$ cat src/rtl/gpc231_4_reg.sv
// Registered (2,3,1;4) generalized parallel counter.
// Compresses 1x w1, 3x w2 and 2x w4 bits into a 4-bit sum with one cycle of latency.
module gpc231_4_reg (
  input  logic       clk,
  input  logic       rst_n,
  input  logic       in_valid,
  input  logic       src0,
  input  logic [2:0] src1,
  input  logic [1:0] src2,
  output logic       out_valid,
  output logic [3:0] dst
);

  localparam int unsigned DST_W = 4;

  logic             col1_sum;
  logic             col1_carry;
  logic             col2_sum;
  logic             col2_carry;
  logic [DST_W-1:0] sum;

  logic [DST_W-1:0] dst_d, dst_q;
  logic             out_valid_d, out_valid_q;

  // Column 1 full adder; its carry has weight 4 and joins column 2.
  always_comb begin
    col1_sum   = src1[0] ^ src1[1] ^ src1[2];
    col1_carry = (src1[0] & src1[1]) | (src1[0] & src1[2]) | (src1[1] & src1[2]);
  end

  // Column 2 full adder over src2 and the column-1 carry; its carry ripples into dst[3].
  always_comb begin
    col2_sum   = src2[0] ^ src2[1] ^ col1_carry;
    col2_carry = (src2[0] & src2[1]) | (src2[0] & col1_carry) | (src2[1] & col1_carry);
    sum        = {col2_carry, col2_sum, col1_sum, src0};
  end

  always_comb begin
    dst_d       = dst_q;
    out_valid_d = in_valid;
    if (in_valid) begin
      dst_d = sum;
    end
  end

  always_ff @(posedge clk or negedge rst_n) begin
    if (!rst_n) begin
      dst_q       <= DST_W'(0);
      out_valid_q <= 1'b0;
    end else begin
      dst_q       <= dst_d;
      out_valid_q <= out_valid_d;
    end
  end

  assign dst       = dst_q;
  assign out_valid = out_valid_q;

endmodule

$ cat config.mk
export PLATFORM = asap7
export DESIGN_NAME = gpc231_4_reg
export DESIGN_NICKNAME = d
export VERILOG_FILES = /design/src/rtl/gpc231_4_reg.sv
export SDC_FILE = /design/constraint.sdc
export NUM_CORES = 1
export LEC_CHECK = 0
export BUFFER_PORTS_ARGS = -buffer_cell BUFx2_ASAP7_75t_R
export CAP_MARGIN = 5
export CORE_AREA = 1 1 5.1 5.3
export CORNER = BC
export DETAILED_ROUTE_END_ITERATION = 8
export DIE_AREA = 0 0 6.1 6.3
export GPL_ROUTABILITY_DRIVEN = 0
export GPL_TIMING_DRIVEN = 0
export PLACE_DENSITY_LB_ADDON = 0.12
export SLEW_MARGIN = 20
export SYNTH_ARGS = -nofsm -noshare
export SYNTH_HDL_FRONTEND = slang
export SYNTH_SLANG_ARGS = --single-unit
$ cat constraint.sdc
# times in ps, capacitances in fF
create_clock -name clk -period 110 [get_ports clk]
set_input_delay 11 -clock clk [delete_from_list [all_inputs] [get_ports clk]]
set_output_delay 11 -clock clk [all_outputs]
set_load 5 [all_outputs]
Word-level counts from Yosys, hierarchy flattened
Cells that the tools add are included.
{ "word_totals": {"wordCells": 16, "regBits": 5, "inputBits": 9, "output_inout_bits": 5} }
{ "classes": {"bitwise": 14} }
{ "ops": {"columns": ["operator", "n"], "rows": [
  ["1-bit AND", 6],
  ["1-bit OR", 4],
  ["1-bit XOR", 4]
]} }

Depth between registers and ports, before layout
Gate-level depths: netlist of run 1.
{ "logic_depth": {"depth_word": 6, "ltp_mapped": 5, "depth_no_buf": 5} }

Worst setup path before layout of run 1
OpenSTA, ideal clock, no wires.
{ "synth_timing": {"kind": "input to register", "startpoint": "input port src1[1]", "endpoint": "register dst_q[2], in the netlist dst[2]", "t_required_ps": 95.3, "t_arrival_ps": 90.9, "stages": 5, "path_slack_ps": 4.4, "n_path_buf": 0, "setup_time_ps": 14.7, "path_cell_list": "INVx1 > FAx1 > INVx1 > FAx1 > AO21x2"} }
{ "synth_via": {"elab_chain_cells": 4, "elab_cells_between_ends": 5, "cone_classes": "bitwise (5)"} }
{ "synth_lines": {"columns": ["item", "line", "text"], "rows": [
  ["start, declared", "8", "input logic [2:0] src1,"],
  ["1-bit AND", "28", "col1_carry = (src1[0] & src1[1]) | (src1[0] & src1[2]) | (src1[1] & src1[2]);"],
  ["1-bit OR", "28", null],
  ["1-bit OR (*)", "28", null],
  ["1-bit XOR (*)", "33", "col2_sum = src2[0] ^ src2[1] ^ col1_carry;"],
  ["via col2_sum", "18", "logic col2_sum;"],
  ["end signal, assigned", "51", "dst_q <= dst_d;"],
  ["end, declared", "22", "logic [DST_W-1:0] dst_d, dst_q;"]
]} }
The timed path passes the listed nets; every way through them passes the cells marked *.
A chain may end at the register's enable or synchronous reset.

Final worst setup path of run 1
{ "layout_timing": {"startpoint": "register dst_q[3], in the netlist dst[3]", "endpoint": "output port dst[3]"} }
{ "layout_lines": {"columns": ["item", "line", "text"], "rows": [
  ["end, declared", "11", "output logic [3:0] dst"]
]} }
No word-level cell between the ends.

==> run summary, run 1 <==
Layout Nets = 69
Iter 0 DRT Violations = 0
H-tree depth = 1
area of the multi-input gates = 1.166 um^2
share of post-route cells with drive strength above 1 = 0.5088
crit path DAT = 95 ps
VDD IR max = 4.712 mV
clk buf depth = 2
number of synthesized register bits = 5
Power Density = 33540 mW/mm^2
die height = 6.300 um
Required @ worst endpoint = 99 ps
# port buffers = 13
Post-Route WL = 71 um
M2 wire length = 22 um
CTS clock-pin slew for the worst setup and hold paths = 9 ps
area of the die = 38.43 um^2
cell row count = 15
Core Region = 16.40 um^2
most frequent cells after synthesis = 12 x INVx1, 5 x DFFASRHQNx1, 3 x AO21x2, 3 x NOR2x1, 2 x FAx1
Register Area = 1.895 um^2
Area Overhead vs Synth = 76.84%
initial core utilization = 0.2302
chip width = 6.100 um
dpl cells = 76
leakage = 2.881 nW
count leader, synth = INVx1
Synth area leaders = DFFASRHQNx1 50%, INVx1 14%, FAx1 11%, AO21x2 8.1%, NOR2x1 6.9%
Max Clock Freq = 9.464 GHz
crit path max fanout = 2
R2R Setup Slk = 19 ps
number of remaining DRC errors = 0
clk root buf = BUFx2
Fill cells = 99
drt first pass iters = 1
Hold Path Class = in -> async
Diodes inserted = 0
CTS Buf Count = 3
crit share post-route = 0.9606
Final Hold Vio Count = 0
DP Wirelength = 58.20 um
unrepaired setup endpoints after global routing = true
Top FF cell, synth = DFFASRHQNx1
DP Worst Slack = -13.25 ps
first-pass GRT wire length = 131 um
status = finished, final reports clean
Post-Synthesis Cells = 29
GRT overflow = 0
Syn. warnings = 1
Async S/R FF share, synth = 1.000
post-synth top area cell = DFFASRHQNx1
Setup Viol. Count Final = 0
Layout Cells excl Fill = 87
Ports = 14
share of the synthesized area in the top cell type = 0.5019
final setup margin = 4.339 ps
max-slew violations = 0
Synth cell types = 9
Mapped Area = 3.776 um^2
CTS tree = done
Startpoint Class = flop
max-cap violations = 0
clock tree sinks = 5
Avg Inst Size Synth = 0.1302 um^2
vias in the first global route = 378
DR WL M3 = 31 um
slew margin rel. = 0.9190
Worst Skew = 0 ps
WL M4 = 9 um
via count = 304
DRT antenna net count = 0
largest net degree at the start of global routing = 9
Seq/Total Area, Yosys = 0.5019
Total GRT Usage = 0.02949
crit path capture type = output pin
min Tclk post-route = 105.7 ps
WL per Instance = 0.8161 um
Worst Tran Pin Value = 25.93 ps
Clock Latency Late Sink = 26 ps
CP Class = reg -> out
via-per-instance ratio = 3.494
[routing by layer]
| metal | vias up | part of all wire | global-route usage |
|---|---|---|---|
| M5 | 0 | 0.13 | 0.03156 |
| M6 | 0 | 0 | 0 |
| M4 | 12 | 0.13 | 0.02638 |
| M1 | 123 | - | - |
| M3 | 17 | 0.44 | 0.04963 |
| M7 | - | 0 | 0 |
| M2 | 152 | 0.31 | 0.04141 |
[through the flow]
step	util	TNS [ps]	power [mW]	cell area (um^2)	hold WS, ps
finish	0.4071	0	0.2240	6.678	1.838
global route	0.4071	-0.1217	0.2334	6.678	0.2473
CTS	0.4036	0	0.2239	6.619	1.285
detailed placement	0.3520	-14.28	0.1343	5.774	12.54
global placement	0.3520	-10.83	0.1338	5.774	12.39
floorplan	-	0	0.1149	3.951	-5.904
[report_power, final]
part	switching (mW)	internal, mW	total [mW]
combinational	0.0378	0.0402	0.0780
clock	0.0283	0.0476	0.0759
sequential	0.00398	0.0662	0.0701
[placed cells by master (no fill, tap or decap)]
master,netlist,layout
TIEHIx1,1,5
INVx1,12,12
BUFx6f,1,1
DFFASRHQNx1,5,5
NOR2x1,3,3
NAND2x1,1,1
BUFx2,0,17
FAx1,2,2
OA21x2,1,1
AO21x2,3,3
BUFx3,0,7
[area by class of cell]
| class | count | area share |
|---|---|---|
| buffer | 1 | 0.02183 |
| clock buffer | 4 | 0.04367 |
| inverter | 12 | 0.07860 |
| multi-input combinational | 10 | 0.1747 |
| sequential | 5 | 0.2838 |
| tap | 30 | 0.1310 |
| tie | 5 | 0.03275 |
| timing repair buffer | 20 | 0.2336 |
[registers in the layout, summed over array words and instances, names as in the netlist]
register   cells
dst            4
out_valid      1
[critical path, cell delays in order, from the launching register on]
cell,delay [ps]
DFFASRHQNx1,42
INVx1,9
BUFx3,17
[path summary, 6_finish.rpt]
| kind | startpoint | endpoint | cells past startpoint |
|---|---|---|---|
| setup / recovery | dst[3] | dst[3] | 2 |
| hold / removal | rst_n | dst[1] | 3 |
| setup reg to reg | dst[3] | dst[3] | 3 |
| hold reg to reg | dst[0] | dst[0] | 2 |
| max in group asynchronous | rst_n | out_valid | 3 |
| min in group clk | src0 | dst[0] | 4 |
[kinds of logic after synthesis]
logic type	share of synthesized area
compound gates	0.1081
fa+ha+maj	0.1081
buf+inv	0.1776
flops	0.5019
other cells	0.01158
simple gates	0.09266
[what timing repair did]
| item | CTS | global route |
|---|---|---|
| gates resized for setup | 0 | 4 |
| endpoints found under the hold margin | 6 | 0 |
| setup buffers | 3 | 0 |
| setup endpoints to repair | 3 | 4 |
| cloned | 0 | 0 |
| hold buffers | 4 | 0 |
Power figures use the tool's default switching activity.
==> run 2, diff against run 1 <==
==> constraint.sdc (replaced) <==
# times in ps, capacitances in fF
create_clock -name clk -period 120 [get_ports clk]
set_input_delay 12 -clock clk [delete_from_list [all_inputs] [get_ports clk]]
set_output_delay 12 -clock clk [all_outputs]
set_load 5 [all_outputs]
==> run summary, run 2 (synthesized netlist as in run 1, its figures left out) <==
clk root buf = BUFx2
die height = 6.300 um
Diodes inserted = 0
drt first pass iters = 1
max-slew violations = 0
share of post-route cells with drive strength above 1 = 0.4815
dpl cells = 76
Worst Tran Pin Value = 25.92 ps
Post-Route WL = 68 um
M2 wire length = 21 um
Max Clock Freq = 9.015 GHz
via count = 293
slew margin rel. = 0.9190
initial core utilization = 0.2302
most common cell after layout, fill and taps aside = BUFx2
Layout Cells excl Fill = 84
Worst Skew = 0 ps
reg2reg end = dst[3]
GRT overflow = 0
clk buf depth = 2
CTS tree = done
Required @ worst endpoint = 108 ps
Final Util = 0.3876
H-tree depth = 1
setup repair bufs after CTS = 0
Total GRT Usage = 0.02872
Startpoint Class = flop
area of the multi-input gates = 1.166 um^2
CP Class = reg -> out
Clock Latency Late Sink = 26 ps
Power Density = 30450 mW/mm^2
area of the die = 38.43 um^2
CTS Buf Count = 3
Register Area = 1.895 um^2
Layout Nets = 66
post-route cell area = 6.357 um^2
Setup Viol. Count Final = 0
leakage = 2.577 nW
via-per-instance ratio = 3.488
Core Region = 16.40 um^2
unrepaired setup endpoints after global routing = false
Area Overhead vs Synth = 68.35%
DR WL M3 = 28 um
# port buffers = 13
R2R Setup Slk = 41 ps
crit share post-route = 0.9243
Hold Path Class = in -> async
number of remaining DRC errors = 0
clock tree sinks = 5
min Tclk post-route = 110.9 ps
RR Startpoint = dst[3]
vias in the first global route = 363
chip width = 6.100 um
r2r worst-path depth = 2
CTS clock-pin slew for the worst setup and hold paths = 9 ps
first-pass GRT wire length = 127 um
WL M4 = 9 um
crit path DAT = 99 ps
max-cap violations = 0
Fill cells = 99
largest net degree at the start of global routing = 9
DP Worst Slack = -4.249 ps
DP Wirelength = 58.20 um
most frequent cells in the layout = 21 x BUFx2, 12 x INVx1, 5 x DFFASRHQNx1, 5 x TIEHIx1
highest metal used = M5
DRT antenna net count = 0
final setup margin = 9.079 ps
WL per Instance = 0.8095 um
cell row count = 15
crit path max fanout = 2
Final Hold Vio Count = 0
status = finished, final reports clean
Ports = 14
crit path capture type = output pin
Post-Place Cell Area = 5.774 um^2
VDD IR max = 4.267 mV
Iter 0 DRT Violations = 0
max FFs per register = 4
-- run 2: critical path: stages, from the launching register on --
cell	delay, ps
DFFASRHQNx1	44
INVx1	9
BUFx2	20
-- run 2: metrics by stage --
stage	total power, mW	hold WS, ps	TNS (ps)
floorplan	0.1053	-4.904	0
global placement	0.1226	13.39	-1.335
detailed placement	0.1231	13.54	-4.249
CTS	0.1969	2.285	0
global route	0.2024	1.273	0
finish	0.1936	3.268	0
-- run 2: power by group --
group / internal [mW] / switching [mW] / total, mW
clock: 0.0436 / 0.0255 / 0.0691
sequential: 0.0607 / 0.00460 / 0.0653
combinational: 0.0274 / 0.0318 / 0.0592
total: 0.132 / 0.0619 / 0.194
-- run 2: worst max path at each step --
stage / end / slack [ps] / depth (start not counted) / startpoint
finish: dst[3] / 9 / 2 / dst[3]
global route: dst[2] / 4 / 2 / dst[2]
CTS: dst[2] / 8 / 2 / dst[2]
detailed placement: dst[2] / -4 / 6 / src1[1]
global placement: dst[2] / -1 / 6 / src1[1]
floorplan: dst[2] / 13 / 5 / src1[1]
-- run 2: final cells by class --
type                            count  area share
Buffer                              1     0.02294
Clock buffer                        4     0.04587
Inverter                           12     0.08257
Multi-Input combinational cell     10      0.1835
Sequential cell                     5      0.2982
Tap cell                           30      0.1376
Tie cell                            5     0.03440
Timing Repair Buffer               17      0.1950
-- run 2: what timing repair did --
action / CTS / global route
gates resized for setup: 0 / 0
hold buffers: 4 / 0
hold endpoints to repair: 6 / 0
setup endpoints to repair: 0 / 0
-- run 2: layer usage --
| metal | vias up | global-route usage |
|---|---|---|
| M2 | 145 | 0.04141 |
| M1 | 117 | - |
| M3 | 19 | 0.04638 |
| M6 | 0 | 0 |
| M4 | 12 | 0.02638 |
| M5 | 0 | 0.03156 |
| M7 | - | 0 |
==> run 3, diff against run 2 <==
--- a/config.mk
+++ b/config.mk
@@ -13,7 +13,9 @@
 export DIE_AREA = 0 0 6.1 6.3
 export GPL_ROUTABILITY_DRIVEN = 0
 export GPL_TIMING_DRIVEN = 0
+export MAX_ROUTING_LAYER = M5
 export PLACE_DENSITY_LB_ADDON = 0.12
+export REMOVE_ABC_BUFFERS = 1
 export SLEW_MARGIN = 20
 export SYNTH_ARGS = -nofsm -noshare
 export SYNTH_HDL_FRONTEND = slang
==> run summary, run 3 (synthesized netlist as in run 1, its figures left out) <==
setup repair bufs after CTS = 0
crit path capture type = output pin
Worst Setup SP = dst[2]
post-route cell area = 6.138 um^2
Layout Nets = 64
most frequent cells in the layout = 20 x BUFx2, 12 x INVx1, 5 x DFFASRHQNx1, 5 x TIEHIx1
CP Class = reg -> out
cells along the critical path = INVx1, BUFx2
Diodes inserted = 0
CTS clock-pin slew for the worst setup and hold paths = 9 ps
Slowest-stage cell, CP = DFFASRHQNx1
Worst Skew = 0 ps
Core Region = 16.40 um^2
die height = 6.300 um
CTS tree = done
Worst Tran Pin Value = 29.13 ps
clk buf depth = 2
Total GRT Usage = 0.03536
vias in the first global route = 314
first-pass GRT wire length = 119 um
drt first pass iters = 1
Post-Route WL = 66 um
clock tree sinks = 5
min Tclk post-route = 111.2 ps
chip width = 6.100 um
Tot Pwr = 0.1912 mW
Max Clock Freq = 8.993 GHz
Register Area = 1.895 um^2
Post-Place Cell Area = 5.628 um^2
# port buffers = 13
leakage = 2.403 nW
DP Wirelength = 56.90 um
CTS Buf Count = 3
Fill cells = 103
Required @ worst endpoint = 108 ps
via count = 283
area of the die = 38.43 um^2
final setup margin = 8.798 ps
crit path DAT = 99 ps
largest net degree at the start of global routing = 10
Hold Path Class = in -> async
most common cell after layout, fill and taps aside = BUFx2
DP Worst Slack = -3.448 ps
crit path max fanout = 2
via-per-instance ratio = 3.451
max-cap violations = 0
Ports = 14
max-slew violations = 0
Crit path largest cell delay = 44 ps
Setup Viol. Count Final = 0
Power Density = 31150 mW/mm^2
cell row count = 15
slew margin rel. = 0.9090
VDD IR max = 4.580 mV
clk root buf = BUFx2
Startpoint Class = flop
setup TNS = 0 ps
DRT antenna net count = 0
RR Startpoint = dst[3]
unrepaired setup endpoints after global routing = false
Final Util = 0.3742
max FFs per register = 4
WL per Instance = 0.8049 um
Clock Latency Late Sink = 26 ps
Area Overhead vs Synth = 62.56%
Final Hold Vio Count = 0
GRT overflow = 0
area of the multi-input gates = 1.166 um^2
initial core utilization = 0.2302
number of remaining DRC errors = 0
crit share post-route = 0.9267
H-tree depth = 1
share of post-route cells with drive strength above 1 = 0.4615
status = finished, final reports clean
Iter 0 DRT Violations = 0
run 3: cell types whose count changed in the layout (fill, tap and decap cells not counted):
cell	delta
BUFx6f	-1
BUFx2	-1
run 3: timing repair:
item | CTS | global route
hold endpoints to repair | 6 | 0
hold buffers | 3 | 0
resized for setup | 0 | 0
run 3: worst paths after layout:
check / to / slack, ps / cells past startpoint
max: dst[2] / 9 / 2
min: out_valid / 3 / 3
max reg2reg: dst[3] / 40 / 2
min reg2reg: dst[0] / 49 / 2
max in group asynchronous: dst[3] / 105 / 3
min in group clk: out_valid / 6 / 2
run 3: worst max-delay path, delay by kind of cell, from the launching register on:
kind / cells / cell delay [ps]
flops: 1 / 44
buf+inv: 2 / 28
run 3: area by class of cell:
class | instances | share of cell area
clock buffers | 4 | 0.04751
inverters | 12 | 0.08551
multi-input cells | 10 | 0.1900
flip-flops and latches | 5 | 0.3088
well taps | 30 | 0.1425
tie cells | 5 | 0.03563
repair buffers | 16 | 0.1900
run 3: report_power, final:
part           switching [mW]  internal, mW
clock network          0.0257        0.0436
registers             0.00466        0.0607
logic                  0.0312        0.0254
total                  0.0616         0.130
run 3: layer usage:
metal / track usage / routed length (um) / vias to the layer above
M3: 0.04231 / 28 / 19
M6: - / 0 / 0
M5: 0.03482 / 9 / 0
M2: 0.04442 / 22 / 140
M4: 0.01606 / 6 / 11
M7: - / 0 / -
M1: - / - / 113
run 3: per-stage QoR:
| step | hold WS, ps | std cells |
|---|---|---|
| CTS | 2.930 | 82 |
| global placement | 13.09 | 75 |
| detailed placement | 13.38 | 75 |
| global route | 1.539 | 82 |
| floorplan | -4.904 | 32 |
| finish | 3.143 | 82 |
